Note: the PDK is modified. The flow below ran on ASAP7 with modified .lib files, in which the cells' delays, pin capacitances and power were randomly rescaled. The results are therefore not those of the original ASAP7. The other PDK files (.lef, .gds, wire RC) are unchanged.

File: src/rtl/alu_seq_if.sv
// Operand/opcode request channel and result/flag response channel of the sequential ALU.
// The unit owns the slave modport; the issuing stage owns the master modport.
interface alu_seq_if #(
  parameter int WIDTH = 16
) ();
  logic             in_valid;
  logic             in_ready;
  logic [WIDTH-1:0] a;
  logic [WIDTH-1:0] b;
  logic [5:0]       opcode;
  logic             out_valid;
  logic             out_ready;
  logic [WIDTH-1:0] result;
  logic [WIDTH-1:0] result_hi;
  logic             ZF;
  logic             CF;
  logic             NF;
  logic             OF;
  logic             DZ;

  modport master (
    output in_valid, a, b, opcode, out_ready,
    input  in_ready, out_valid, result, result_hi, ZF, CF, NF, OF, DZ
  );

  modport slave (
    input  in_valid, a, b, opcode, out_ready,
    output in_ready, out_valid, result, result_hi, ZF, CF, NF, OF, DZ
  );
endinterface

File: src/rtl/alu_seq_unit.sv
// Registered ALU with valid/ready handshakes, iterative shift-add MUL and restoring DIV/MOD.
// Latency: 1 cycle for single-cycle ops, WIDTH+1 cycles for MUL/DIV/MOD.
// Backpressure: one op in flight; outputs held while out_valid && !out_ready, in_ready only in IDLE.
module alu_seq_unit #(
  parameter int WIDTH = 16,
  parameter int SHW   = $clog2(WIDTH)
) (
  input logic      clk,
  input logic      rst_n,
  alu_seq_if.slave bus
);

  typedef enum logic [1:0] {S_IDLE, S_EXEC, S_DONE} state_t;

  typedef struct packed {
    logic zf;
    logic cf;
    logic nf;
    logic of;
    logic dz;
  } flags_t;

  localparam int              M        = WIDTH - 1;
  localparam logic [5:0]      OP_ADD   = 6'h09;
  localparam logic [5:0]      OP_SUB   = 6'h0A;
  localparam logic [5:0]      OP_SHR   = 6'h0B;
  localparam logic [5:0]      OP_SHL   = 6'h0C;
  localparam logic [5:0]      OP_ROR   = 6'h0D;
  localparam logic [5:0]      OP_ROL   = 6'h0E;
  localparam logic [5:0]      OP_MOV   = 6'h0F;
  localparam logic [5:0]      OP_MUL   = 6'h10;
  localparam logic [5:0]      OP_DIV   = 6'h11;
  localparam logic [5:0]      OP_MOD   = 6'h12;
  localparam logic [5:0]      OP_AND   = 6'h13;
  localparam logic [5:0]      OP_OR    = 6'h14;
  localparam logic [5:0]      OP_XOR   = 6'h15;
  localparam logic [5:0]      OP_NEG   = 6'h16;
  localparam logic [5:0]      OP_CMP   = 6'h17;
  localparam logic [5:0]      OP_TST   = 6'h18;
  localparam logic [5:0]      OP_INC   = 6'h19;
  localparam logic [5:0]      OP_DEC   = 6'h1A;
  localparam logic [WIDTH-1:0] WVAL     = WIDTH'(WIDTH);
  localparam logic [WIDTH-1:0] ONE      = WIDTH'(1);
  localparam logic [WIDTH-1:0] MSB_ONLY = {1'b1, {(WIDTH-1){1'b0}}};
  localparam logic [SHW-1:0]   CNT_LAST = SHW'(WIDTH - 1);

  state_t           state;
  logic [SHW-1:0]   cnt;
  logic [5:0]       op_q;
  logic [WIDTH-1:0] opa;
  logic [WIDTH-1:0] opb;
  logic [WIDTH-1:0] hi;
  logic [WIDTH-1:0] lo;
  logic             in_ready_q;
  logic             out_valid_q;
  logic [WIDTH-1:0] result_q;
  logic [WIDTH-1:0] result_hi_q;
  flags_t           flags_q;

  // ---------------- single-cycle datapath (operates on the live bus operands) ----------------
  logic [WIDTH:0]   add_sum;
  logic [WIDTH:0]   inc_sum;
  logic [WIDTH-1:0] sub_dif;
  logic [WIDTH-1:0] shr_m1;
  logic [WIDTH-1:0] shl_m1;
  logic [WIDTH-1:0] ror_res;
  logic [WIDTH-1:0] rol_res;
  logic [WIDTH-1:0] and_res;
  logic [SHW-1:0]   s;
  logic [SHW:0]     inv_s;
  logic             b_in_range;
  logic             b_big;
  logic             add_of;
  logic             sub_of;
  logic [WIDTH-1:0] sc_res;
  flags_t           sc_fl;
  logic             auto_zn;

  assign add_sum    = {1'b0, bus.a} + {1'b0, bus.b};
  assign inc_sum    = {1'b0, bus.a} + {1'b0, ONE};
  assign sub_dif    = bus.a - bus.b;
  assign shr_m1     = bus.a >> (bus.b - ONE);
  assign shl_m1     = bus.a << (bus.b - ONE);
  assign s          = bus.b[SHW-1:0];
  assign inv_s      = (SHW+1)'(WIDTH) - {1'b0, s};
  assign ror_res    = (bus.a >> s) | (bus.a << inv_s);
  assign rol_res    = (bus.a << s) | (bus.a >> inv_s);
  assign and_res    = bus.a & bus.b;
  assign b_in_range = (bus.b != '0) && (bus.b <= WVAL);
  assign b_big      = (bus.b >= WVAL);
  assign add_of     = (bus.a[M] == bus.b[M]) && (add_sum[M] != bus.a[M]);
  assign sub_of     = (bus.a[M] != bus.b[M]) && (sub_dif[M] != bus.a[M]);

  always_comb begin
    sc_res  = '0;
    sc_fl   = '0;
    auto_zn = 1'b1;
    case (bus.opcode)
      OP_ADD: begin sc_res = add_sum[M:0]; sc_fl.cf = add_sum[WIDTH]; sc_fl.of = add_of; end
      OP_SUB: begin sc_res = sub_dif; sc_fl.cf = (bus.a < bus.b); sc_fl.of = sub_of; end
      OP_SHR: begin
        sc_res   = b_big ? '0 : (bus.a >> bus.b);
        sc_fl.cf = b_in_range & shr_m1[0];
      end
      OP_SHL: begin
        sc_res   = b_big ? '0 : (bus.a << bus.b);
        sc_fl.cf = b_in_range & shl_m1[M];
      end
      // The last bit rotated out lands in the MSB (ROR) or LSB (ROL) of the result.
      OP_ROR: begin sc_res = ror_res; sc_fl.cf = (s != '0) & ror_res[M]; end
      OP_ROL: begin sc_res = rol_res; sc_fl.cf = (s != '0) & rol_res[0]; end
      OP_MOV: sc_res = bus.a;
      OP_AND: sc_res = and_res;
      OP_OR:  sc_res = bus.a | bus.b;
      OP_XOR: sc_res = bus.a ^ bus.b;
      OP_NEG: begin sc_res = (~bus.a) + ONE; sc_fl.of = (bus.a == MSB_ONLY); end
      OP_CMP: begin
        auto_zn  = 1'b0;
        sc_fl.cf = (bus.a < bus.b);
        sc_fl.of = sub_of;
        sc_fl.nf = sub_dif[M];
        sc_fl.zf = (bus.a == bus.b);
      end
      OP_TST: begin
        auto_zn  = 1'b0;
        sc_fl.zf = (and_res == '0);
        sc_fl.nf = and_res[M];
      end
      OP_INC: begin sc_res = inc_sum[M:0]; sc_fl.cf = inc_sum[WIDTH]; end
      OP_DEC: begin sc_res = bus.a - ONE; sc_fl.cf = (bus.a == '0); end
      default: auto_zn = 1'b0;
    endcase
    if (auto_zn) begin
      sc_fl.zf = (sc_res == '0);
      sc_fl.nf = sc_res[M];
    end
  end

  // ---------------- iterative datapath: {hi,lo} is product, or {remainder,quotient} ----------------
  logic [WIDTH:0]   mul_sum;
  logic [WIDTH:0]   div_shift;
  logic [WIDTH+1:0] div_trial;
  logic             div_ok;
  logic             div_zero;
  logic [WIDTH-1:0] step_hi;
  logic [WIDTH-1:0] step_lo;
  logic [WIDTH-1:0] fin_res;
  logic [WIDTH-1:0] fin_hi;
  flags_t           fin_fl;

  assign mul_sum   = {1'b0, hi} + (lo[0] ? {1'b0, opa} : '0);
  assign div_shift = {hi, lo[M]};
  assign div_trial = {1'b0, div_shift} - {2'b00, opb};
  assign div_ok    = ~div_trial[WIDTH+1];
  assign div_zero  = (opb == '0);
  assign step_hi   = (op_q == OP_MUL) ? mul_sum[WIDTH:1]
                   : (div_ok ? div_trial[M:0] : div_shift[M:0]);
  assign step_lo   = (op_q == OP_MUL) ? {mul_sum[0], lo[M:1]} : {lo[M-1:0], div_ok};

  always_comb begin
    fin_res = '0;
    fin_hi  = '0;
    fin_fl  = '0;
    case (op_q)
      OP_MUL: begin
        fin_res   = step_lo;
        fin_hi    = step_hi;
        fin_fl.cf = (step_hi != '0);
        fin_fl.of = (step_hi != '0);
      end
      OP_DIV: begin fin_res = div_zero ? '1 : step_lo; fin_fl.dz = div_zero; end
      default: begin fin_res = div_zero ? opa : step_hi; fin_fl.dz = div_zero; end
    endcase
    fin_fl.zf = (fin_res == '0);
    fin_fl.nf = fin_res[M];
  end

  // ---------------- control FSM with registered outputs ----------------
  always_ff @(posedge clk) begin
    if (!rst_n) begin
      state       <= S_IDLE;
      cnt         <= '0;
      op_q        <= '0;
      opa         <= '0;
      opb         <= '0;
      hi          <= '0;
      lo          <= '0;
      in_ready_q  <= 1'b1;
      out_valid_q <= 1'b0;
      result_q    <= '0;
      result_hi_q <= '0;
      flags_q     <= '0;
    end else begin
      case (state)
        S_IDLE: begin
          if (bus.in_valid) begin
            op_q       <= bus.opcode;
            opa        <= bus.a;
            opb        <= bus.b;
            in_ready_q <= 1'b0;
            if (bus.opcode == OP_MUL || bus.opcode == OP_DIV || bus.opcode == OP_MOD) begin
              hi    <= '0;
              lo    <= (bus.opcode == OP_MUL) ? bus.b : bus.a;
              cnt   <= '0;
              state <= S_EXEC;
            end else begin
              result_q    <= sc_res;
              result_hi_q <= '0;
              flags_q     <= sc_fl;
              out_valid_q <= 1'b1;
              state       <= S_DONE;
            end
          end
        end
        S_EXEC: begin
          hi  <= step_hi;
          lo  <= step_lo;
          cnt <= cnt + SHW'(1);
          if (cnt == CNT_LAST) begin
            result_q    <= fin_res;
            result_hi_q <= fin_hi;
            flags_q     <= fin_fl;
            out_valid_q <= 1'b1;
            state       <= S_DONE;
          end
        end
        S_DONE: begin
          if (bus.out_ready) begin
            out_valid_q <= 1'b0;
            in_ready_q  <= 1'b1;
            state       <= S_IDLE;
          end
        end
        default: state <= S_IDLE;
      endcase
    end
  end

  assign bus.in_ready  = in_ready_q;
  assign bus.out_valid = out_valid_q;
  assign bus.result    = result_q;
  assign bus.result_hi = result_hi_q;
  assign bus.ZF        = flags_q.zf;
  assign bus.CF        = flags_q.cf;
  assign bus.NF        = flags_q.nf;
  assign bus.OF        = flags_q.of;
  assign bus.DZ        = flags_q.dz;

endmodule

File: src/flat_wrapper.sv
// flat-port wrapper written by rule: the top's interface ports become plain ports
module alu_seq_unit_flat 
#(
  parameter int WIDTH = 16,
  parameter int SHW   = $clog2(WIDTH)
)
  (clk, rst_n, bus_in_valid, bus_a, bus_b, bus_opcode, bus_out_ready, bus_in_ready, bus_out_valid, bus_result, bus_result_hi, bus_ZF, bus_CF, bus_NF, bus_OF, bus_DZ);
  alu_seq_if #(.WIDTH(WIDTH)) bus_i ();
  input logic clk;
  input logic rst_n;
  input wire logic [$bits(bus_i.in_valid)-1:0] bus_in_valid;
  input wire logic [$bits(bus_i.a)-1:0] bus_a;
  input wire logic [$bits(bus_i.b)-1:0] bus_b;
  input wire logic [$bits(bus_i.opcode)-1:0] bus_opcode;
  input wire logic [$bits(bus_i.out_ready)-1:0] bus_out_ready;
  output wire logic [$bits(bus_i.in_ready)-1:0] bus_in_ready;
  output wire logic [$bits(bus_i.out_valid)-1:0] bus_out_valid;
  output wire logic [$bits(bus_i.result)-1:0] bus_result;
  output wire logic [$bits(bus_i.result_hi)-1:0] bus_result_hi;
  output wire logic [$bits(bus_i.ZF)-1:0] bus_ZF;
  output wire logic [$bits(bus_i.CF)-1:0] bus_CF;
  output wire logic [$bits(bus_i.NF)-1:0] bus_NF;
  output wire logic [$bits(bus_i.OF)-1:0] bus_OF;
  output wire logic [$bits(bus_i.DZ)-1:0] bus_DZ;
  assign bus_i.in_valid = bus_in_valid;
  assign bus_i.a = bus_a;
  assign bus_i.b = bus_b;
  assign bus_i.opcode = bus_opcode;
  assign bus_i.out_ready = bus_out_ready;
  assign bus_in_ready = bus_i.in_ready;
  assign bus_out_valid = bus_i.out_valid;
  assign bus_result = bus_i.result;
  assign bus_result_hi = bus_i.result_hi;
  assign bus_ZF = bus_i.ZF;
  assign bus_CF = bus_i.CF;
  assign bus_NF = bus_i.NF;
  assign bus_OF = bus_i.OF;
  assign bus_DZ = bus_i.DZ;
  alu_seq_unit #(.WIDTH(WIDTH), .SHW(SHW)) u_core (.clk(clk), .rst_n(rst_n), .bus(bus_i));
endmodule
File: config.mk
export PLATFORM = asap7
export DESIGN_NAME = alu_seq_unit_flat
export DESIGN_NICKNAME = d
export VERILOG_FILES = /design/src/rtl/alu_seq_if.sv /design/src/rtl/alu_seq_unit.sv /design/src/flat_wrapper.sv
export SDC_FILE = /design/constraint.sdc
export NUM_CORES = 1
export LEC_CHECK = 0
export ABC_AREA = 1
export BC_NLDM_LIB_FILES = /design/modified/asap7sc7p5t_AO_RVT_FF_nldm_211120.lib /design/modified/asap7sc7p5t_INVBUF_RVT_FF_nldm_220122.lib /design/modified/asap7sc7p5t_OA_RVT_FF_nldm_211120.lib /design/modified/asap7sc7p5t_SIMPLE_RVT_FF_nldm_211120.lib /design/modified/asap7sc7p5t_SEQ_RVT_FF_nldm_220123.lib
export BUFFER_PORTS_ARGS = -buffer_cell BUFx2_ASAP7_75t_R
export CAP_MARGIN = 10
export CORE_ASPECT_RATIO = 1.5
export CORE_MARGIN = 1.5
export CORE_UTILIZATION = 45
export CORNER = BC
export DETAILED_ROUTE_END_ITERATION = 8
export PLACE_DENSITY = 0.69
export RECOVER_POWER = 25
export SLEW_MARGIN = 40
export SYNTH_ARGS = -nofsm -noshare
export SYNTH_HDL_FRONTEND = slang
export SYNTH_SLANG_ARGS = --single-unit
File: constraint.sdc
# times in ps, capacitances in fF
create_clock -name clk -period 1000 [get_ports clk]
set_input_delay 150 -clock clk [delete_from_list [all_inputs] [get_ports clk]]
set_output_delay 150 -clock clk [all_outputs]
set_load 2 [all_outputs]
File: asap7_excerpts/config.mk
# Some lines of asap7/config.mk
# A value set with ?= is a default, which the design's own settings replace.
export DONT_USE_CELLS          = *x1p*_ASAP7* *xp*_ASAP7*
export DONT_USE_CELLS          += SDF* ICG*
export IO_PLACER_H             ?= M4
export IO_PLACER_V             ?= M5
export MIN_ROUTING_LAYER       ?= M2
export MIN_CLK_ROUTING_LAYER   ?= M4
export MAX_ROUTING_LAYER       ?= M7
File: asap7_excerpts/tech.lef
# Some lines of asap7/lef/asap7_tech_1x_201209.lef
LAYER M1
  TYPE ROUTING ;
  DIRECTION VERTICAL ;
  PITCH 0.036 ;
  WIDTH 0.018 ;
END M1
LAYER M2
  TYPE ROUTING ;
  DIRECTION HORIZONTAL ;
  WIDTH 0.018 ;
  PITCH 0.045 0.036 ;
END M2
LAYER M3
  TYPE ROUTING ;
  DIRECTION VERTICAL ;
  PITCH 0.036 ;
  WIDTH 0.018 ;
END M3
LAYER M4
  TYPE ROUTING ;
  DIRECTION HORIZONTAL ;
  PITCH 0.048 ;
  WIDTH 0.024 ;
END M4
LAYER M5
  TYPE ROUTING ;
  DIRECTION VERTICAL ;
  PITCH 0.048 ;
  WIDTH 0.024 ;
END M5
LAYER M6
  TYPE ROUTING ;
  DIRECTION HORIZONTAL ;
  PITCH 0.064 ;
  WIDTH 0.032 ;
END M6
LAYER M7
  TYPE ROUTING ;
  DIRECTION VERTICAL ;
  PITCH 0.064 ;
  WIDTH 0.032 ;
  TYPE ROUTING ;
  DIRECTION VERTICAL ;
END M7
# Some lines of asap7/lef/asap7sc7p5t_28_R_1x_220121a.lef
SITE asap7sc7p5t
  CLASS CORE ;
  SIZE 0.054 BY 0.270 ;
END asap7sc7p5t
File: asap7_excerpts/setRC.tcl
# Some lines of asap7/setRC.tcl
# Resistance in kohm and capacitance in fF, per um of wire. Final timing uses extracted values instead.
set_layer_rc -layer M2 -resistance 4.62311E-02 -capacitance 1.84542E-01
set_layer_rc -layer M3 -resistance 3.63251E-02 -capacitance 1.53955E-01
set_layer_rc -layer M4 -resistance 2.03083E-02 -capacitance 1.89434E-01
set_layer_rc -layer M5 -resistance 1.93005E-02 -capacitance 1.71593E-01
set_layer_rc -layer M6 -resistance 1.18619E-02 -capacitance 1.76146E-01
set_layer_rc -layer M7 -resistance 1.25311E-02 -capacitance 1.47030E-01
set_wire_rc -signal -resistance 3.23151E-02 -capacitance 1.73323E-01
set_wire_rc -clock -resistance 5.13971E-02 -capacitance 1.44549E-01
File: asap7_excerpts/modified/cells.lib
/* modified .lib (not the original values) */
/* An excerpt, not the whole library; the values are the modified ones that the flow read. Cells:
   for some kinds of gate, the type with the most total area after synthesis of run 1. Some cells of
   the worst setup path after layout of run 1 are included. Some of that path's arcs have their
   delay table, with only the index points near the path's slews and loads. Where several tables fit
   an arc's edges, the slowest sets its delay; tables that set no delay on this path are left out.
   Further tables are examples, with their first few index points only. Units and nominal
   conditions, the same in each file, are given once. Everything else is left out. */
/* /design/modified/asap7sc7p5t_AO_RVT_FF_nldm_211120.lib (modified) */
library (asap7sc7p5t_AO_RVT_FF_nldm_211120) {
  delay_model : table_lookup;
  capacitive_load_unit (1,ff);
  leakage_power_unit : "1pW";
  time_unit : "1ps";
  voltage_unit : "1V";
  nom_voltage : 0.77;
  lu_table_template (delay_template_7x7_x1) {
    variable_1 : input_net_transition;
    variable_2 : total_output_net_capacitance;
  }
  cell (AO21x1_ASAP7_75t_R) {
    area : 0.08748;
    pin (Y) {
      direction : output;
      function : "(A1 * A2) + (B)";
      max_capacitance : 46.08;
      timing () {
        related_pin : "B";
        timing_sense : positive_unate;
        timing_type : combinational;
        when : "(!A1 * A2)";
        cell_rise (delay_template_7x7_x1) {
          index_1 ("10, 20, 40");
          index_2 ("0.72, 1.44, 2.88");
          values ( \
            "13.015, 15.3322, 19.6555", \
            "15.3486, 17.7139, 22.0802", \
            "18.4744, 20.8499, 25.2066" \
          );
        }
      }
    }
    pin (A1) {
      direction : input;
      capacitance : 0.551807;
      rise_capacitance : 0.551807;
      fall_capacitance : 0.544321;
    }
    pin (A2) {
      direction : input;
      capacitance : 0.564414;
      rise_capacitance : 0.564414;
      fall_capacitance : 0.564261;
    }
    pin (B) {
      direction : input;
      capacitance : 0.564672;
      rise_capacitance : 0.557868;
      fall_capacitance : 0.564672;
    }
  }
  cell (AOI21x1_ASAP7_75t_R) {
    area : 0.11664;
    leakage_power () {
      value : 102.607;
    }
    pin (Y) {
      direction : output;
      function : "(!A1 * !B) + (!A2 * !B)";
      max_capacitance : 23.04;
    }
    pin (A1) {
      direction : input;
      capacitance : 1.10341;
      rise_capacitance : 1.08872;
      fall_capacitance : 1.10341;
    }
    pin (A2) {
      direction : input;
      capacitance : 0.969895;
      rise_capacitance : 0.969068;
      fall_capacitance : 0.969895;
    }
    pin (B) {
      direction : input;
      capacitance : 1.10504;
      rise_capacitance : 1.10504;
      fall_capacitance : 1.10283;
    }
  }
}
/* /design/modified/asap7sc7p5t_INVBUF_RVT_FF_nldm_220122.lib (modified) */
library (asap7sc7p5t_INVBUF_RVT_FF_nldm_211120) {
  lu_table_template (delay_template_7x7_x1) {
    variable_1 : input_net_transition;
    variable_2 : total_output_net_capacitance;
  }
  cell (BUFx2_ASAP7_75t_R) {
    area : 0.0729;
    leakage_power () {
      value : 111.333;
    }
    pin (Y) {
      direction : output;
      function : "A";
      max_capacitance : 92.16;
      timing () {
        related_pin : "A";
        timing_sense : positive_unate;
        timing_type : combinational;
        cell_rise (delay_template_7x7_x1) {
          index_1 ("5, 10");
          index_2 ("1.44, 2.88");
          values ( \
            "16.9396, 19.9925", \
            "18.975, 22.0201" \
          );
        }
      }
    }
    pin (A) {
      direction : input;
      capacitance : 0.427011;
      rise_capacitance : 0.427011;
      fall_capacitance : 0.426762;
    }
  }
  cell (INVx1_ASAP7_75t_R) {
    area : 0.04374;
    leakage_power () {
      value : 28.0499;
    }
    pin (Y) {
      direction : output;
      function : "!A";
      max_capacitance : 46.08;
      timing () {
        related_pin : "A";
        timing_sense : negative_unate;
        timing_type : combinational;
        cell_fall (delay_template_7x7_x1) {
          index_1 ("40, 80, 160, 320");
          index_2 ("1.44, 2.88, 5.76, 11.52, 23.04, 46.08");
          values ( \
            "12.7564, 18.3204, 26.7049, 40.0888, 66.1224, 118.115", \
            "16.1945, 23.5406, 34.9144, 51.9743, 78.5144, 130.994", \
            "20.1928, 30.0496, 44.9268, 68.0496, 102.558, 156.128", \
            "24.2596, 37.4843, 57.8035, 88.742, 134.378, 203.276" \
          );
        }
      }
    }
    pin (A) {
      direction : input;
      capacitance : 0.615344;
      rise_capacitance : 0.61531;
      fall_capacitance : 0.615344;
    }
  }
}
/* /design/modified/asap7sc7p5t_OA_RVT_FF_nldm_211120.lib (modified) */
library (asap7sc7p5t_OA_RVT_FF_nldm_211120) {
  lu_table_template (delay_template_7x7_x1) {
    variable_1 : input_net_transition;
    variable_2 : total_output_net_capacitance;
  }
  power_lut_template (power_template_7x7_x1) {
    variable_1 : input_transition_time;
    variable_2 : total_output_net_capacitance;
  }
  cell (OA21x2_ASAP7_75t_R) {
    area : 0.10206;
    pin (Y) {
      direction : output;
      function : "(A1 * B) + (A2 * B)";
      max_capacitance : 92.16;
      timing () {
        related_pin : "B";
        timing_sense : positive_unate;
        timing_type : combinational;
        when : "(A1 * !A2)";
        cell_rise (delay_template_7x7_x1) {
          index_1 ("20, 40");
          index_2 ("1.44, 2.88");
          values ( \
            "23.2859, 26.4171", \
            "26.707, 29.9199" \
          );
        }
      }
    }
    pin (A1) {
      direction : input;
      capacitance : 0.445217;
      rise_capacitance : 0.439286;
      fall_capacitance : 0.445217;
    }
    pin (A2) {
      direction : input;
      capacitance : 0.466913;
      rise_capacitance : 0.466913;
      fall_capacitance : 0.466863;
    }
    pin (B) {
      direction : input;
      capacitance : 0.458151;
      rise_capacitance : 0.458151;
      fall_capacitance : 0.453061;
    }
  }
  cell (OAI21x1_ASAP7_75t_R) {
    area : 0.11664;
    leakage_power () {
      value : 70.5124;
    }
    pin (Y) {
      direction : output;
      function : "(!A1 * !A2) + (!B)";
      max_capacitance : 46.08;
      internal_power () {
        related_pin : "B";
        when : "(!A1 * A2)";
        rise_power (power_template_7x7_x1) {
          index_1 ("5, 10, 20");
          index_2 ("0.72, 1.44");
          values ( \
            "0.282449, 0.28791", \
            "0.275905, 0.279201", \
            "0.275983, 0.278485" \
          );
        }
      }
    }
    pin (A1) {
      direction : input;
      capacitance : 0.892231;
      rise_capacitance : 0.892231;
      fall_capacitance : 0.881942;
    }
    pin (A2) {
      direction : input;
      capacitance : 0.776822;
      rise_capacitance : 0.775879;
      fall_capacitance : 0.776822;
    }
    pin (B) {
      direction : input;
      capacitance : 0.992801;
      rise_capacitance : 0.992354;
      fall_capacitance : 0.992801;
    }
  }
}
/* /design/modified/asap7sc7p5t_SIMPLE_RVT_FF_nldm_211120.lib (modified) */
library (asap7sc7p5t_SIMPLE_RVT_FF_nldm_250407) {
  lu_table_template (delay_template_7x7) {
    variable_1 : input_net_transition;
    variable_2 : total_output_net_capacitance;
  }
  power_lut_template (power_template_7x7) {
    variable_1 : input_transition_time;
    variable_2 : total_output_net_capacitance;
  }
  cell (AND2x2_ASAP7_75t_R) {
    area : 0.08748;
    cell_leakage_power : 69.456;
    leakage_power () {
      value : 69.456;
    }
    pin (Y) {
      direction : output;
      function : "(A * B)";
      max_capacitance : 92.16;
      timing () {
        related_pin : "B";
        timing_sense : positive_unate;
        timing_type : combinational;
        cell_rise (delay_template_7x7) {
          index_1 ("40, 80");
          index_2 ("11.52, 23.04, 46.08, 92.16");
          values ( \
            "50.2058, 70.9451, 112.054, 194.145", \
            "56.4615, 77.2766, 118.512, 200.601" \
          );
        }
      }
    }
    pin (A) {
      direction : input;
      capacitance : 0.407179;
      rise_capacitance : 0.407179;
      fall_capacitance : 0.39905;
    }
    pin (B) {
      direction : input;
      capacitance : 0.415448;
      rise_capacitance : 0.41482;
      fall_capacitance : 0.415448;
    }
  }
  cell (MAJx2_ASAP7_75t_R) {
    area : 0.13122;
    cell_leakage_power : 107.23;
    leakage_power () {
      value : 107.23;
    }
    pin (Y) {
      direction : output;
      function : "(A * B) + (A * C) + (B * C)";
      max_capacitance : 92.16;
      timing () {
        related_pin : "A";
        timing_sense : positive_unate;
        timing_type : combinational;
        cell_rise (delay_template_7x7) {
          index_1 ("5, 10, 20");
          index_2 ("1.44, 2.88, 5.76");
          values ( \
            "17.7505, 20.4968, 25.1948", \
            "19.2933, 22.0353, 26.7219", \
            "22.345, 25.0789, 29.7545" \
          );
        }
      }
    }
    pin (A) {
      direction : input;
      capacitance : 0.66669;
      rise_capacitance : 0.66669;
      fall_capacitance : 0.666381;
    }
    pin (B) {
      direction : input;
      capacitance : 1.26321;
      rise_capacitance : 1.25205;
      fall_capacitance : 1.26321;
    }
    pin (C) {
      direction : input;
      capacitance : 1.08783;
      rise_capacitance : 1.08526;
      fall_capacitance : 1.08783;
    }
  }
  cell (NAND2x1_ASAP7_75t_R) {
    area : 0.08748;
    cell_leakage_power : 59.1485;
    leakage_power () {
      value : 59.1485;
    }
    pin (Y) {
      direction : output;
      function : "(!A) + (!B)";
      max_capacitance : 46.08;
      timing () {
        related_pin : "A";
        timing_sense : negative_unate;
        timing_type : combinational;
        cell_rise (delay_template_7x7) {
          index_1 ("40, 80, 160");
          index_2 ("2.88, 5.76, 11.52");
          values ( \
            "38.8123, 52.2444, 76.0282", \
            "52.5051, 70.0694, 97.943", \
            "72.5239, 95.5133, 132.384" \
          );
        }
      }
    }
    pin (A) {
      direction : input;
      capacitance : 1.00345;
      rise_capacitance : 1.00345;
      fall_capacitance : 0.972138;
    }
    pin (B) {
      direction : input;
      capacitance : 1.00491;
      rise_capacitance : 1.00341;
      fall_capacitance : 1.00491;
    }
  }
  cell (NOR2x1_ASAP7_75t_R) {
    area : 0.08748;
    cell_leakage_power : 37.6158;
    leakage_power () {
      value : 37.6158;
    }
    pin (Y) {
      direction : output;
      function : "(!A * !B)";
      max_capacitance : 46.08;
      timing () {
        related_pin : "B";
        timing_sense : negative_unate;
        timing_type : combinational;
        cell_rise (delay_template_7x7) {
          index_1 ("20, 40");
          index_2 ("11.52, 23.04, 46.08");
          values ( \
            "42.1335, 74.2595, 138.405", \
            "49.1763, 81.2436, 145.439" \
          );
        }
      }
      internal_power () {
        related_pin : "B";
        rise_power (power_template_7x7) {
          index_1 ("5, 10, 20");
          index_2 ("0.72, 1.44");
          values ( \
            "0.588605, 0.602207", \
            "0.573481, 0.584762", \
            "0.570809, 0.576532" \
          );
        }
      }
    }
    pin (A) {
      direction : input;
      capacitance : 0.751714;
      rise_capacitance : 0.726398;
      fall_capacitance : 0.751714;
    }
    pin (B) {
      direction : input;
      capacitance : 0.761891;
      rise_capacitance : 0.761891;
      fall_capacitance : 0.760539;
    }
  }
  cell (OR4x1_ASAP7_75t_R) {
    area : 0.10206;
    cell_leakage_power : 73.7533;
    leakage_power () {
      value : 73.7533;
    }
    pin (Y) {
      direction : output;
      function : "(A) + (B) + (C) + (D)";
      max_capacitance : 46.08;
      timing () {
        related_pin : "A";
        timing_sense : positive_unate;
        timing_type : combinational;
        cell_rise (delay_template_7x7) {
          index_1 ("5, 10");
          index_2 ("0.72, 1.44");
          values ( \
            "12.0829, 14.5777", \
            "13.8094, 16.3072" \
          );
        }
      }
    }
    pin (A) {
      direction : input;
      capacitance : 0.617514;
      rise_capacitance : 0.617514;
      fall_capacitance : 0.616057;
    }
    pin (B) {
      direction : input;
      capacitance : 0.576826;
      rise_capacitance : 0.566015;
      fall_capacitance : 0.576826;
    }
    pin (C) {
      direction : input;
      capacitance : 0.575594;
      rise_capacitance : 0.563686;
      fall_capacitance : 0.575594;
    }
    pin (D) {
      direction : input;
      capacitance : 0.592616;
      rise_capacitance : 0.57967;
      fall_capacitance : 0.592616;
    }
  }
  cell (XOR2x2_ASAP7_75t_R) {
    area : 0.16038;
    cell_leakage_power : 135.639;
    leakage_power () {
      value : 135.639;
    }
    pin (Y) {
      direction : output;
      function : "(A * !B) + (!A * B)";
      max_capacitance : 92.16;
      timing () {
        related_pin : "A";
        timing_sense : non_unate;
        timing_type : combinational;
        cell_rise (delay_template_7x7) {
          index_1 ("5, 10");
          index_2 ("1.44, 2.88, 5.76");
          values ( \
            "29.5733, 32.8831, 38.5173", \
            "31.4519, 34.7669, 40.4" \
          );
        }
      }
    }
    pin (A) {
      direction : input;
      capacitance : 0.826536;
      rise_capacitance : 0.762537;
      fall_capacitance : 0.826536;
    }
    pin (B) {
      direction : input;
      capacitance : 0.897844;
      rise_capacitance : 0.897844;
      fall_capacitance : 0.892416;
    }
  }
}
/* /design/modified/asap7sc7p5t_SEQ_RVT_FF_nldm_220123.lib (modified) */
library (asap7sc7p5t_SEQ_RVT_FF_nldm_220123) {
  lu_table_template (delay_template_7x7) {
    variable_1 : input_net_transition;
    variable_2 : total_output_net_capacitance;
  }
  power_lut_template (passive_power_template_7x1) {
    variable_1 : input_transition_time;
  }
  cell (DFFHQNx1_ASAP7_75t_R) {
    area : 0.2916;
    leakage_power () {
      value : 147.684;
    }
    pin (QN) {
      direction : output;
      function : "IQN";
      max_capacitance : 46.08;
      timing () {
        related_pin : "CLK";
        timing_sense : non_unate;
        timing_type : rising_edge;
        cell_rise (delay_template_7x7) {
          index_1 ("5, 10, 20");
          index_2 ("5.76, 11.52, 23.04");
          values ( \
            "60.4299, 79.1011, 114.676", \
            "62.2549, 80.9414, 116.503", \
            "65.2729, 83.9426, 119.516" \
          );
        }
      }
    }
    pin (CLK) {
      direction : input;
      capacitance : 0.365407;
      rise_capacitance : 0.362214;
      fall_capacitance : 0.365407;
      internal_power () {
        when : "(!D * !QN)";
        fall_power (passive_power_template_7x1) {
          index_1 ("5, 10");
          values ( \
            "0.562052, 0.557515" \
          );
        }
      }
    }
    pin (D) {
      direction : input;
      capacitance : 0.434945;
      rise_capacitance : 0.434945;
      fall_capacitance : 0.433479;
    }
    ff (IQN,IQNN) {
      clocked_on : "CLK";
      next_state : "!D";
    }
  }
}
The following results are with the modified .lib, not the original.
# Word-level counts from Yosys, hierarchy flattened
# Cells that the tools add are included.
[word_totals]
ff_bits = 115
inputBits = 42
elab_cells = 162
[classes]
add_sub_neg = 10
magnitude_cmp = 3
eq_ne = 34
n_shift = 8
n_mux = 55
bitwise = 11
reduce_logical = 25
[op_table]
columns = ["cell", "count"]
rows = [
  ["$mux W16", 20],
  ["$pmux W16 S13", 1],
  ["$pmux W16 S2", 5],
  ["$logic_not A16 Y1", 5],
  ["$eq A6 B5 Y1 const B", 13],
  ["$or A16 B16 Y16", 3],
  ["$eq A6 B4 Y1 const B", 7],
  ["$reduce_bool A16 Y1", 2],
  ["$shl A16 B16 Y16", 2],
  ["$sub A16 B1 Y16 const B", 2],
  ["$sub A17 B16 Y18", 1],
  ["$add A16 B1 Y17 const B", 1],
  ["$add A16 B16 Y17", 1],
  ["$add A16 B17 Y17", 1],
  ["$add A16 B1 Y16 const B", 1],
  ["$and A16 B16 Y16", 1],
  ["$eq A16 B16 Y1", 1],
  ["$eq A16 B16 Y1 const B", 1],
  ["$ge A16 B5 Y1 const B", 1],
  ["$le A16 B5 Y1 const B", 1],
  ["$lt A16 B16 Y1", 1],
  ["$not A16 Y16", 1],
  ["$shl A16 B4 Y16", 1],
  ["$shl A16 B5 Y16", 1],
  ["other kinds (39)", 72],
]

# Depth between registers and ports, before layout
# Gate-level depths: netlist of run 1.
[depth]
depth_word = 9
ltp_mapped = 25
mapped_depth_nobuf = 23

# Worst setup path after synthesis of run 1
# No wires, ideal clock.
[synth_path]
kind = "input port to flip-flop"
startpoint = "in bus_b[0]"
endpoint = "reg u_core.flags_q, in the netlist u_core.bus.ZF"
arrival_time_ps = 431.0
slack_ps = 557.7
cell_stages = 20
n_path_buf = 2
cell_sequence = "BUFx6f -> INVx4 -> BUFx4f -> NOR2x2 -> FAx1 -> XOR2x2 -> NOR2x1 -> NOR2x1 -> INVx1 -> NOR3x1 -> INVx1 -> NOR3x1 -> NAND2x1 -> NOR3x1 -> NAND2x1 -> NOR3x1 -> NAND2x1 -> NOR3x1 -> AOI21x1 -> AOI21x1"
[synth_between]
elab_chain_len = 9
[synth_lines]
columns = ["element", "line_no", "source"]
rows = [
  ["start, declared", "flat_wrapper.sv:13", "input wire logic [$bits(bus_i.b)-1:0] bus_b;"],
  ["$sub A5 B4 Y5", "alu_seq_unit.sv:85", "assign inv_s = (SHW+1)'(WIDTH) - {1'b0, s};"],
  ["$shr A16 B5 Y16 or $shl A16 B5 Y16 (tied branches)", "alu_seq_unit.sv:87, alu_seq_unit.sv:86", ""],
  ["$or A16 B16 Y16, on equally long branches", "alu_seq_unit.sv:87, alu_seq_unit.sv:86", ""],
  ["$pmux W16 S13", "alu_seq_unit.sv:98", "case (bus.opcode)"],
  ["$logic_not A16 Y1", "alu_seq_unit.sv:134", "sc_fl.zf = (sc_res == '0);"],
  ["$mux W1 (*)", "alu_seq_unit.sv:133", "if (auto_zn) begin"],
  ["$mux W5 (*)", "alu_seq_unit.sv:201", "if (bus.opcode == OP_MUL || bus.opcode == OP_DIV || bus.opcode == OP_MOD) begin"],
  ["$mux W5 (*)", "alu_seq_unit.sv:196", "if (bus.in_valid) begin"],
  ["$pmux W5 S2 (*)", "alu_seq_unit.sv:194", "case (state)"],
  ["end signal, assigned", "alu_seq_unit.sv:209", "flags_q <= sc_fl;"],
  ["end signal, assigned", "alu_seq_unit.sv:222", "flags_q <= fin_fl;"],
  ["end, declared", "alu_seq_unit.sv:58", "flags_t flags_q;"],
]
# Mark *: on every way between the ends. The rest lies on a longest branch, timed or not. The select of a mux whose other input is x is not followed.
# A chain may end at the register's enable or synchronous reset.

# Worst setup path in the final report of run 1
[layout_path]
startpoint = "reg u_core.state[1]"
endpoint = "reg u_core.result_q[7] (netlist: u_core.bus.result[7])"
[layout_between]
elab_chain_len = 3
[layout_lines]
columns = ["element", "line_no", "source"]
rows = [
  ["start, declared", "alu_seq_unit.sv:47", "state_t state;"],
  ["start signal, assigned", "alu_seq_unit.sv:181", "state <= S_IDLE;"],
  ["start signal, assigned", "alu_seq_unit.sv:205", "state <= S_EXEC;"],
  ["start signal, assigned", "alu_seq_unit.sv:211", "state <= S_DONE;"],
  ["$eq A2 B1 Y1 or $logic_not A2 Y1 (tied branches)", "alu_seq_unit.sv:194", ""],
  ["$ne A2 B1 Y1 (no source line) (tied with other cells)", "-", ""],
  ["$reduce_and A4 Y1 (no source line)", "-", ""],
  ["end signal, assigned", "alu_seq_unit.sv:207", "result_q <= sc_res;"],
  ["end signal, assigned", "alu_seq_unit.sv:220", "result_q <= fin_res;"],
  ["end, declared", "alu_seq_unit.sv:56", "logic [WIDTH-1:0] result_q;"],
]
# Parallel ways exist; a longest one is shown, timed or not.

# The excerpt's cells in the synthesized netlist of run 1
[synth_cell_usage]
columns = ["lib_cell", "count", "area_um2"]
rows = [
  ["NOR2x1", 604, 52.838],
  ["DFFHQNx1", 115, 33.534],
  ["OAI21x1", 195, 22.745],
  ["AOI21x1", 186, 21.695],
  ["INVx1", 375, 16.402],
  ["AO21x1", 186, 16.271],
  ["OA21x2", 155, 15.819],
  ["NAND2x1", 103, 9.010],
  ["BUFx2", 80, 5.832],
  ["XOR2x2", 33, 5.293],
  ["AND2x2", 52, 4.549],
  ["MAJx2", 14, 1.837],
  ["OR4x1", 11, 1.123],
  ["other types (32)", 474, 62.796],
  ["total", 2583, 269.745],
]

# Slew, load and delay along the final worst setup path of run 1
# Loads are pin plus wire capacitance. Wire resistance can move a delay away from a plain table lookup.
[layout_path_start]
kind = "flip-flop to flip-flop"
launch_clk_at_ps = 70.9
[layout_path_arcs]
columns = ["lib_cell", "pins", "edges", "wire_delay_in_ps", "input_slew_ps", "load_fF", "cell_delay_ps"]
rows = [
  ["DFFHQNx1", "CLK->QN", "rise->rise", 0.0, 11.5, 9.97, 75.1],
  ["INVx1", "A->Y", "rise->fall", 0.4, 81.5, 3.90, 27.6],
  ["NOR2x1", "B->Y", "fall->rise", 0.2, 37.2, 23.99, 79.2],
  ["INVx1", "A->Y", "rise->fall", 0.6, 165.1, 18.63, 88.1],
  ["NAND2x1", "A->Y", "fall->rise", 1.0, 130.9, 3.14, 67.1],
  ["AND2x2", "B->Y", "rise->rise", 0.2, 74.8, 24.36, 75.6],
  ["INVx2", "A->Y", "rise->fall", 6.1, 111.8, 30.39, 65.1],
  ["AOI21x1", "B->Y", "fall->rise", 4.5, 101.0, 0.67, 22.3],
  ["OA21x2", "B->Y", "rise->rise", 0.1, 26.6, 0.68, 22.7],
  ["AO21x1", "B->Y", "rise->rise", 0.1, 11.6, 0.54, 12.8],
  ["AND2x2", "A->Y", "rise->rise", 0.0, 9.7, 0.51, 18.8],
]
[layout_capture]
arrival_time_ps = 638.5
required_ps = 1060.6
slack_ps = 422.1

The following results are with the modified .lib, not the original.
==> metrics.md, run 1 <==
| Metric | Value |
|---|---|
| Run status | `finished, final reports clean` |
| Global-route wire length before repair | `12.2 mm` |
| MaxCap Viol Count | `0` |
| Sequential power share | `23.0%` |
| Combinational Power Share | `43.7%` |
| CP delay by family, top | `simple AND/OR/NAND/NOR gates` |
| PD cells | `2560 mW/mm^2` |
| DP HPWL | `7.06 mm` |
| Antenna Nets Post-Route | `0` |
| Max Freq | `1730 MHz` |
| Hold Path Stages | `1` |
| Clock sink count | `115` |
| Setup Buffers After CTS | `0` |
| Final Setup Violations | `0` |
| Routed WL | `8.42 mm` |
| RSZ-0062 raised after global routing | `false` |
| Detailed-route DRC error count | `0` |
| Die W | `23.0 microns` |
| Synth top area cells | `NOR2x1, DFFHQNx1, OAI21x1, AOI21x1, NOR3x1` |
| Avg WL per Cell | `3.02 microns` |
| FF-to-FF path depth | `10` |
| FF+latch count, synth | `115` |
| Top cell type's share of synthesized area | `19.6%` |
| Most frequent cells in the layout | `NOR2x1, INVx1, OAI21x1` |
| Hold crit path type | `reg -> reg` |
| Setup CP Type | `reg -> reg` |
| Sw Share | `40.2%` |
| Remaining Overflow, GRT | `0` |
| Port Buffers | `80` |
| CTS Buffer Depth | `2` |
| Ys flop type | `DFFHQNx1` |
| Core area | `592 sq um` |
| Startpoint types | `flop` |
| Vias | `22291` |
| Final nets | `2602` |
| Commonest non-fill, non-tap cell in the layout | `NOR2x1` |
| Clock-pin slew on the worst setup and hold paths | `12 ps` |
| Worst slew pin tran | `184 ps` |
| Lkg Pwr | `0.164 uW` |
| Row count | `110` |
| Worst EP arrival | `639 ps` |
| Crit end category | `flop` |
| Total die area | `758 sq um` |
| Tot GR Track Use | `13.1%` |
| CTS Buf Count | `17` |
| Clk_skew | `7.39 ps` |
| Critical path data required time | `1061 ps` |
| Post-Route Setup TNS | `0 ps` |
| GPL Wtd Cong | `0.685` |
| Max stage delay cell, worst path | `INVx1` |
| CTS root buf | `BUFx8` |
| Syn-to-layout area delta | `2.95%` |
| Clock network fraction of total power | `33.4%` |
| Crit path buffers/inverters | `3` |
| Synth Area per Inst | `0.104 sq um` |
| Max incr delay on CP | `88 ps` |
| Worst-path maximum fanout | `31` |
| Core Util, Final | `46.9%` |
| Final Hold Vio Count | `0` |
| FFs w/ async S/R, synth | `0%` |
| CTS hold repair buffers | `0` |
| Chip height | `33.0 microns` |
| VDD IR max | `1.54 mV` |
| # IOs | `81` |
| Smallest hold slack | `41.9 ps` |
| Internal Dissipation | `425 uW` |
| Share of cells above drive strength 1 | `20.6%` |
| TritonCTS clock tree | `done` |
| Syn Nets | `2629` |
| H-tree depth | `4` |
| Initial Util | `45.6%` |
| Switch Pwr | `285 uW` |
| Crit-path cells | `INVx1, NOR2x1, INVx1, NAND2x1, AND2x2, INVx2, AOI21x1, OA21x2, AO21x1, AND2x2` |
| Fillers | `3192` |
| Stages on worst setup path | `10` |
| Vias in the first global route | `20558` |
| DR iter-0 viols | `345` |
| Synth Instances | `2583` |
| Period utilization | `57.8%` |
| Post-synth top area cell | `NOR2x1` |
| Largest net degree at the start of global routing | `45` |
| Post-route minimum period | `578 ps` |
| ANT cells | `0` |
| TritonRoute pass-1 iters | `4` |
| Slew Limit Headroom | `42.4%` |
| Vias per cell | `7.99` |
| Clk Latency, worst-skew pair | `73 ps` |
| Synth warn | `1` |
| Netlist cell types | `45` |
| Seq/Total Area, Yosys | `12.4%` |
| Synthesized cell area | `270 sq um` |
| Post-CTS sizing | `0` |
| Max-slew violation count | `0` |
[sequential cells by signal, summed over array words and instances, names as in the netlist]
name                  cells
u_core.opa               16
u_core.bus.CF             1
u_core.bus.ZF             1
u_core.bus.in_ready       1
u_core.bus.result        16
u_core.lo                16
u_core.bus.NF             1
u_core.opb               16
u_core.bus.DZ             1
u_core.op_q               6
u_core.bus.out_valid      1
u_core.bus.OF             1
u_core.state              2
u_core.bus.result_hi     16
u_core.hi                16
u_core.cnt                4
[power groups by stage]
| stage | logic (uW) | clock network [uW] | registers, uW |
|---|---|---|---|
| after floorplan | 268 | 0 | 163 |
| after global placement | 300 | 0 | 168 |
| after detailed placement | 303 | 0 | 168 |
| after CTS | 304 | 238 | 164 |
| after global routing | 322 | 244 | 164 |
| final | 310 | 237 | 163 |
[area by class of cell]
cell class                      instances  area [sq um]  share of cell area [%]
Sequential cell                       115          33.5                    12.1
Timing Repair Buffer                   89          7.32                    2.64
Clock inverter                         14          1.08                   0.389
Tap cell                              220          6.42                    2.31
Inverter                              422          19.4                    6.98
Clock buffer                           18          5.48                    1.97
Multi-Input combinational cell       1911           204                    73.6
[per-layer routing]
layer  vias to the layer above  GRT usage (%)  part of all wire (%)  routed length [microns]
M1                        8347              -                     -                        -
M2                       12157           23.2                    28                     2370
M3                        1447           30.0                    54                     4520
M4                         322           1.67                   8.0                      672
M5                          10           7.75                   9.4                      792
M6                           8         0.0893                 0.095                        8
M7                           -          0.649                  0.58                       49
[cells in the mapped netlist, types with 3 or more instances]
master      n
XOR2x1      6
NOR2x1    604
NOR2x2     51
BUFx6f     14
BUFx4f      9
INVx2      39
AO22x1      7
AO32x1     14
MAJx2      14
FAx1        4
OA22x2      4
XOR2x2     33
OAI22x1    17
AOI22x1    24
NOR3x1    117
AND5x1      6
DFFHQNx1  115
XNOR2x2     9
AND4x1      5
OR2x2       8
AOI221x1    4
BUFx2      80
AOI21x1   186
OR4x1      11
OAI21x1   195
NAND2x1   103
BUFx4       3
AO21x1    186
AND3x1     32
AND2x2     52
OA21x2    155
OA211x2    23
NAND2x2     6
BUFx3      26
AOI211x1   24
INVx1     375
OR5x1       3
AO221x1     5
INVx4       6
[cells by family after synthesis]
family,synth area share [%]
AND/OR/NAND/NOR,37.1
AO/OA/AOI/OAI,34.9
buffers and inverters,11.8
flip-flops,12.4
XOR/XNOR,2.89
adder cells (fa/ha/maj),0.984
[worst reg2reg max path: stages (launching register included)]
cell,delay [ps]
DFFHQNx1,75
INVx1,28
NOR2x1,79
INVx1,89
NAND2x1,68
AND2x2,76
INVx2,71
AOI21x1,27
OA21x2,23
AO21x1,13
AND2x2,19
[stage by stage]
step                      std cells  cell area [sq um]  setup WS, ps  power [uW]
final                          2789                278           422         710
after global routing           2789                278           403         729
after CTS                      2785                277           389         706
after detailed placement       2753                271           381         471
after global placement         2751                270           386         468
after floorplan                2583                270           558         431
[final timing paths]
check	end	startpoint	slack, ps
worst max-delay path	u_core.bus.result[7]$_SDFFE_PN0P_	u_core.state[1]$_SDFFE_PN0P_	422
worst min-delay path	u_core.bus.out_valid$_SDFFE_PN0P_	u_core.bus.out_valid$_SDFFE_PN0P_	42
worst max register to register	u_core.bus.result[7]$_SDFFE_PN0P_	u_core.state[1]$_SDFFE_PN0P_	422
worst min register to register	u_core.bus.out_valid$_SDFFE_PN0P_	u_core.bus.out_valid$_SDFFE_PN0P_	42
Power figures use the tool's default switching activity.
==> run 2, diff against run 1 <==
--- a/config.mk
+++ b/config.mk
@@ -14,7 +14,7 @@
 export CORE_UTILIZATION = 45
 export CORNER = BC
 export DETAILED_ROUTE_END_ITERATION = 8
-export PLACE_DENSITY = 0.69
+export PLACE_DENSITY = 0.72
 export RECOVER_POWER = 25
 export SLEW_MARGIN = 40
 export SYNTH_ARGS = -nofsm -noshare
==> constraint.sdc (replaced) <==
# times in ps, capacitances in fF
create_clock -name clk -period 480 [get_ports clk]
set_input_delay 72 -clock clk [delete_from_list [all_inputs] [get_ports clk]]
set_output_delay 72 -clock clk [all_outputs]
set_load 2 [all_outputs]
The following results are with the modified .lib, not the original.
==> run 2 against run 1 <==
  * Global-route usage fell by 0.11 points
  * Highest routed layer is now M6
  * Total power grew 110%
  * Critical path type unchanged
  * Non-clock buffer count rose by 40
  * Sequential power up 110%
  * Worst hold slack worse by 25 ps
  * Combinational power grew 110%
  * Via count up 1.8%
==> metrics.md, run 2 (synthesis results as in run 1) <==
| Metric | Value |
|---|---|
| Run status | `finished, final reports clean (unchanged)` |
| Sequential power share | `22.8% (was 23.0%)` |
| Beginning of the critical path | `u_core.op_q[3]$_SDFFE_PN0P_ (was u_core.state[1]$_SDFFE_PN0P_)` |
| Avg WL per Cell | `2.96 microns (was 3.02 microns)` |
| Syn-to-layout area delta | `4.21% (was 2.95%)` |
| Startpoint types | `flop (unchanged)` |
| Antenna Nets Post-Route | `0 (unchanged)` |
| Clock network fraction of total power | `33.2% (was 33.4%)` |
| Period utilization | `90.0% (was 57.8%)` |
| Crit end category | `flop (unchanged)` |
| Initial Util | `45.6% (unchanged)` |
| M4 routed WL | `754 microns (was 672 microns)` |
| TritonCTS clock tree | `done (unchanged)` |
| Place WS | `31.7 ps (was 381 ps)` |
| Crit path buffers/inverters | `6 (was 3)` |
| Worst-path maximum fanout | `24 (was 31)` |
| VDD IR max | `3.73 mV (was 1.54 mV)` |
| DR iter-0 viols | `290 (was 345)` |
| CTS Buf Count | `17 (unchanged)` |
| Max stage delay cell, worst path | `INVx1 (unchanged)` |
| Hold Path Stages | `3 (was 1)` |
| Hold crit path type | `in -> reg (was reg -> reg)` |
| Commonest non-fill, non-tap cell in the layout | `NOR2x1 (unchanged)` |
| Max Freq | `2310 MHz (was 1730 MHz)` |
| Detailed-route DRC error count | `0 (unchanged)` |
| Setup CP Type | `reg -> reg (unchanged)` |
| H-tree depth | `4 (unchanged)` |
| Max incr delay on CP | `80 ps (was 88 ps)` |
| RSZ-0062 raised after global routing | `false (unchanged)` |
| Vias in the first global route | `20647 (was 20558)` |
| Tot GR Track Use | `13.0% (was 13.1%)` |
| Most frequent cells in the layout | `NOR2x1, INVx1, OAI21x1 (unchanged)` |
| Vias | `22687 (was 22291)` |
| Crit path to | `u_core.bus.ZF$_SDFFE_PN0P_ (was u_core.bus.result[7]$_SDFFE_PN0P_)` |
| Post-Route Setup TNS | `0 ps (unchanged)` |
| Final Hold Vio Count | `0 (unchanged)` |
| Final WS setup | `48.0 ps (was 422 ps)` |
| CTS hold repair buffers | `0 (unchanged)` |
| Largest net degree at the start of global routing | `72 (was 45)` |
| FF-to-FF path depth | `16 (was 10)` |
| Smallest hold slack | `17.3 ps (was 41.9 ps)` |
| Post-route minimum period | `432 ps (was 578 ps)` |
| Clk_skew | `6.11 ps (was 7.39 ps)` |
| Vias per cell | `8.02 (was 7.99)` |
| Stages on worst setup path | `16 (was 10)` |
| Lkg Pwr | `0.168 uW (was 0.164 uW)` |
| CTS root buf | `BUFx8 (unchanged)` |
| Internal Dissipation | `890 uW (was 425 uW)` |
| Row count | `110 (unchanged)` |
| Max-slew violation count | `0 (unchanged)` |
| Combinational Power Share | `44.0% (was 43.7%)` |
| PD cells | `5290 mW/mm^2 (was 2560 mW/mm^2)` |
| Core Util, Final | `47.5% (was 46.9%)` |
| Clk Latency, worst-skew pair | `72 ps (was 73 ps)` |
| Clock sink count | `115 (unchanged)` |
| Setup Buffers After CTS | `0 (unchanged)` |
| # IOs | `81 (unchanged)` |
| M3 WL | `4.41 mm (was 4.52 mm)` |
| Slew Limit Headroom | `39.5% (was 42.4%)` |
| Critical path data required time | `547 ps (was 1061 ps)` |
| Port Buffers | `80 (unchanged)` |
| Chip height | `33.0 microns (unchanged)` |
| CP delay by family, top | `simple AND/OR/NAND/NOR gates (unchanged)` |
| Remaining Overflow, GRT | `0 (unchanged)` |
| Global-route wire length before repair | `12.1 mm (was 12.2 mm)` |
| Critical R2R Capture | `u_core.bus.ZF$_SDFFE_PN0P_ (was u_core.bus.result[7]$_SDFFE_PN0P_)` |
| ANT cells | `0 (unchanged)` |
| Worst slew pin tran | `194 ps (was 184 ps)` |
| Clock-pin slew on the worst setup and hold paths | `12 ps (about the same)` |
| Routed WL | `8.37 mm (was 8.42 mm)` |
| CP dominant cell by count | `INVx1` |
| Post-CTS sizing | `0 (unchanged)` |
| Core area | `592 sq um (unchanged)` |
| Crit-path cells | `INVx1, OR5x1, NOR2x1, INVx1, AND2x2, AO21x1, INVx1, AOI21x1, OAI21x1, NOR2x1, INVx1, NOR3x1, INVx2, NOR3x1, INVx2, AOI21x1 (was INVx1, NOR2x1, INVx1, NAND2x1, AND2x2, INVx2, AOI21x1, OA21x2, AO21x1, AND2x2)` |
| DP HPWL | `7.08 mm (was 7.06 mm)` |
| Reg2reg setup slack | `48 ps (was 422 ps)` |
| Total die area | `758 sq um (unchanged)` |
| Final Setup Violations | `0 (unchanged)` |
| Worst EP arrival | `499 ps (was 639 ps)` |
| CTS Buffer Depth | `2 (unchanged)` |
| Sw Share | `40.1% (was 40.2%)` |
| GPL Wtd Cong | `0.687 (was 0.685)` |
| Crit Reg-Reg Startpoint | `u_core.op_q[3]$_SDFFE_PN0P_ (was u_core.state[1]$_SDFFE_PN0P_)` |
| Share of cells above drive strength 1 | `21.7% (was 20.6%)` |
| M2 Wirelength | `2.36 mm (was 2.37 mm)` |
| Switch Pwr | `596 uW (was 285 uW)` |
| MaxCap Viol Count | `0 (unchanged)` |
| Die W | `23.0 microns (unchanged)` |
| TritonRoute pass-1 iters | `4 (unchanged)` |
| Final nets | `2642 (was 2602)` |
[run 2: cell count changes in the layout (fill, tap and decap cells not counted), moves of 2 or more]
cell,previous run,this run
INVx2,46,44
BUFx2,82,80
BUFx16f,18,16
BUFx3,2,42
BUFx6f,2,5
[run 2: final cells by class]
| type | instances | area, sq um |
|---|---|---|
| tap | 220 | 6.42 |
| clock inverter | 14 | 1.09 |
| fill | 3091 | 311 |
| inverter | 422 | 19.4 |
| clock buffer | 18 | 5.48 |
| sequential | 115 | 33.5 |
| multi-input combinational | 1911 | 205 |
| timing repair buffer | 129 | 10.7 |
[run 2: per-stage QoR]
stage / cells / power [uW] / cell area (sq um)
6_report: 2829 / 1490 / 281
5_1_grt: 2829 / 1530 / 281
4_1_cts: 2827 / 1470 / 281
3_5_place_dp: 2795 / 987 / 274
3_3_place_gp: 2795 / 983 / 274
2_1_floorplan: 2583 / 898 / 270
[run 2: power groups by stage]
| stage | clock, uW | combinational [uW] | sequential, uW |
|---|---|---|---|
| after floorplan | 0 | 558 | 339 |
| after global placement | 0 | 636 | 347 |
| after detailed placement | 0 | 640 | 347 |
| after CTS | 494 | 642 | 339 |
| after global routing | 507 | 678 | 340 |
| final | 493 | 654 | 339 |
[run 2: worst min path at each step]
stage,startpoint,endpoint,slack [ps]
6_report,bus_opcode[4],u_core.op_q[4]$_SDFFE_PN0P_,17
5_1_grt,bus_opcode[4],u_core.op_q[4]$_SDFFE_PN0P_,15
4_1_cts,bus_opcode[4],u_core.op_q[4]$_SDFFE_PN0P_,15
3_5_place_dp,u_core.bus.out_valid$_SDFFE_PN0P_,u_core.bus.out_valid$_SDFFE_PN0P_,42
3_3_place_gp,u_core.bus.out_valid$_SDFFE_PN0P_,u_core.bus.out_valid$_SDFFE_PN0P_,41
2_1_floorplan,u_core.bus.out_valid$_SDFFE_PN0P_,u_core.bus.out_valid$_SDFFE_PN0P_,40
[run 2: tightest hold or removal path, stage by stage]
cell	delay (ps)
BUFx2	15
INVx1	8
AOI21x1	8
[run 2: routing by layer]
| metal | vias to the layer above | track usage, % | part of all wire (%) |
|---|---|---|---|
| M7 | - | 0 | 0 |
| M6 | 0 | 0 | 0.060 |
| M5 | 4 | 8.28 | 10 |
| M4 | 351 | 2.01 | 9.0 |
| M3 | 1618 | 29.3 | 53 |
| M2 | 12288 | 23.1 | 28 |
| M1 | 8426 | - | - |
==> run 3, diff against run 2 <==
==> constraint.sdc (replaced) <==
# times in ps, capacitances in fF
create_clock -name clk -period 480 [get_ports clk]
set_input_delay 24 -clock clk [delete_from_list [all_inputs] [get_ports clk]]
set_output_delay 24 -clock clk [all_outputs]
set_load 2 [all_outputs]
The following results are with the modified .lib, not the original.
==> run 3 against run 2 <==
  * Die area is the same
  * Total power is 1.0% higher
  * Critical path depth increased by 4
  * Via count rose by 0.37%
  * Setup slack improved by 13 ps
  * Fmax up 3.1%
  * Combinational power barely moved
  * First-iteration DRC count increased by 28%
  * Non-clock buffer count increased by 21
==> metrics.md, run 3 (synthesis results as in run 1) <==
| Metric | Value |
|---|---|
| Run status | `finished, final reports clean (unchanged)` |
| Commonest non-fill, non-tap cell in the layout | `NOR2x1 (unchanged)` |
| Core area | `592 sq um (unchanged)` |
| Detailed-route DRC error count | `0 (unchanged)` |
| Routed WL | `8.49 mm (was 8.37 mm)` |
| CTS Buf Count | `17 (unchanged)` |
| Area taken by multi-input logic gates | `205 sq um (unchanged)` |
| PD cells | `5320 mW/mm^2 (was 5290 mW/mm^2)` |
| Final Hold Vio Count | `0 (unchanged)` |
| Largest net degree at the start of global routing | `72 (unchanged)` |
| Antenna Nets Post-Route | `0 (unchanged)` |
| Tot GR Track Use | `13.1% (was 13.0%)` |
| Final nets | `2663 (was 2642)` |
| Final Setup Violations | `0 (unchanged)` |
| Clk Latency, worst-skew pair | `74 ps (was 72 ps)` |
| Worst-path maximum fanout | `4 (was 24)` |
| Crit end category | `flop (unchanged)` |
| CP dominant cell by count | `NOR3x1 (was INVx1)` |
| Smallest hold slack | `0.824 ps (was 17.3 ps)` |
| ANT cells | `0 (unchanged)` |
| DP HPWL | `7.13 mm (was 7.08 mm)` |
| Startpoint types | `flop (unchanged)` |
| Worst slew pin tran | `177 ps (was 194 ps)` |
| Slew Limit Headroom | `44.5% (was 39.5%)` |
| Most frequent cells in the layout | `NOR2x1, INVx1, OAI21x1 (unchanged)` |
| GPL Wtd Cong | `0.660 (was 0.687)` |
| Global-route wire length before repair | `12.3 mm (was 12.1 mm)` |
| CTS hold repair buffers | `39 (was 0)` |
| Critical path data required time | `541 ps (was 547 ps)` |
| Vias per cell | `7.99 (was 8.02)` |
| Max Freq | `2390 MHz (was 2310 MHz)` |
| TritonCTS clock tree | `done (unchanged)` |
| Clk_skew | `6.88 ps (was 6.11 ps)` |
| VDD IR max | `3.32 mV (was 3.73 mV)` |
| TritonRoute pass-1 iters | `4 (unchanged)` |
| CTS Buffer Depth | `2 (unchanged)` |
| Max stage delay cell, worst path | `DFFHQNx1 (was INVx1)` |
| Share of cells above drive strength 1 | `22.3% (was 21.7%)` |
| H-tree depth | `4 (unchanged)` |
| Lkg Pwr | `0.167 uW (was 0.168 uW)` |
| DR iter-0 viols | `371 (was 290)` |
| Hold crit path type | `in -> reg (unchanged)` |
| CTS root buf | `BUFx8 (unchanged)` |
| Clock-pin slew on the worst setup and hold paths | `12 ps (about the same)` |
| # IOs | `81 (unchanged)` |
| Register area | `33.5 sq um (unchanged)` |
| Initial Util | `45.6% (unchanged)` |
| Port Buffers | `80 (unchanged)` |
| Max incr delay on CP | `57 ps (was 80 ps)` |
| Worst EP arrival | `480 ps (was 499 ps)` |
| Vias | `22770 (was 22687)` |
| Fillers | `3126 (was 3091)` |
| Post-route minimum period | `419 ps (was 432 ps)` |
| Crit-path cells | `INVx1, AND3x1, INVx1, FAx1, FAx1, INVx1, AOI21x1, NOR3x1, NOR3x1, OAI21x1, OAI21x1, NOR2x1, OAI21x1, NOR2x1, INVx2, NOR3x1, INVx2, NOR3x1, INVx2, AOI21x1 (was INVx1, OR5x1, NOR2x1, INVx1, AND2x2, AO21x1, INVx1, AOI21x1, OAI21x1, NOR2x1, INVx1, NOR3x1, INVx2, NOR3x1, INVx2, AOI21x1)` |
| MaxCap Viol Count | `0 (unchanged)` |
| Post-Route Setup TNS | `0 ps (unchanged)` |
| Setup CP Type | `reg -> reg (unchanged)` |
| Clock sink count | `115 (unchanged)` |
| Setup Buffers After CTS | `0 (unchanged)` |
| Die W | `23.0 microns (unchanged)` |
| Period utilization | `87.3% (was 90.0%)` |
| Total die area | `758 sq um (unchanged)` |
| Vias in the first global route | `21059 (was 20647)` |
| Syn-to-layout area delta | `4.63% (was 4.21%)` |
| Remaining Overflow, GRT | `0 (unchanged)` |
| Chip height | `33.0 microns (unchanged)` |
| Avg WL per Cell | `2.98 microns (was 2.96 microns)` |
| RSZ-0062 raised after global routing | `false (unchanged)` |
| Row count | `110 (unchanged)` |
| Post-CTS sizing | `0 (unchanged)` |
| Max-slew violation count | `0 (unchanged)` |
==> run 3: cell types whose count changed in the layout (fill, tap and decap cells not counted), sizes merged <==
| cell | before | now |
|---|---|---|
| BUF | 147 | 169 |
| INV | 436 | 435 |
==> run 3: worst max-delay path: cells and delay by family, from the launching register on <==
family,cells,cell delay (ps)
DFF,1,57
adders and majority gates,2,83
buffers and inverters,6,70
AOI/OAI and AO/OA,5,93
and+or+nand+nor,7,100
==> run 3: path summary, 6_finish.rpt <==
path / startpoint / end / slack, ps / cells past startpoint
min reg2reg: u_core.bus.out_valid$_SDFFE_PN0P_ / u_core.bus.out_valid$_SDFFE_PN0P_ / 43 / 1
max: u_core.hi[0]$_SDFFE_PN0P_ / u_core.bus.ZF$_SDFFE_PN0P_ / 61 / 20
min: bus_in_valid / u_core.bus.out_valid$_SDFFE_PN0P_ / 0.8 / 5
max reg2reg: u_core.hi[0]$_SDFFE_PN0P_ / u_core.bus.ZF$_SDFFE_PN0P_ / 61 / 20
==> run 3: report_power, final <==
| part | internal [uW] | switching (uW) |
|---|---|---|
| clock network | 345 | 162 |
| logic | 243 | 410 |
| registers | 312 | 28.4 |
==> run 3: routing by layer <==
metal | vias up | wire, microns | track usage [%]
M5 | 6 | 746 | 7.35
M7 | - | 10 | 0.133
M1 | 8468 | - | -
M3 | 1666 | 4620 | 30.8
M2 | 12275 | 2300 | 22.7
M4 | 353 | 809 | 2.28
M6 | 2 | 1 | 0.00812
==> run 3: cell type report <==
| type | count | area share [%] |
|---|---|---|
| inverter | 422 | 6.86 |
| clock inverter | 13 | 0.367 |
| multi-input combinational | 1911 | 72.5 |
| timing repair buffer | 150 | 4.15 |
| clock buffer | 19 | 2.00 |
| tap | 220 | 2.27 |
| sequential | 115 | 11.9 |
==> run 3: per-stage QoR <==
stage | utilization (%) | std cells | cell area [sq um] | worst slack (ps) | power, uW
after floorplan | - | 2583 | 270 | 77.2 | 898
after global placement | 46.0 | 2777 | 272 | 71.4 | 977
after detailed placement | 46.0 | 2777 | 272 | 66.7 | 983
after CTS | 47.6 | 2848 | 282 | 71.7 | 1490
after global routing | 47.7 | 2850 | 282 | 48.0 | 1540
final | 47.7 | 2850 | 282 | 61.1 | 1500
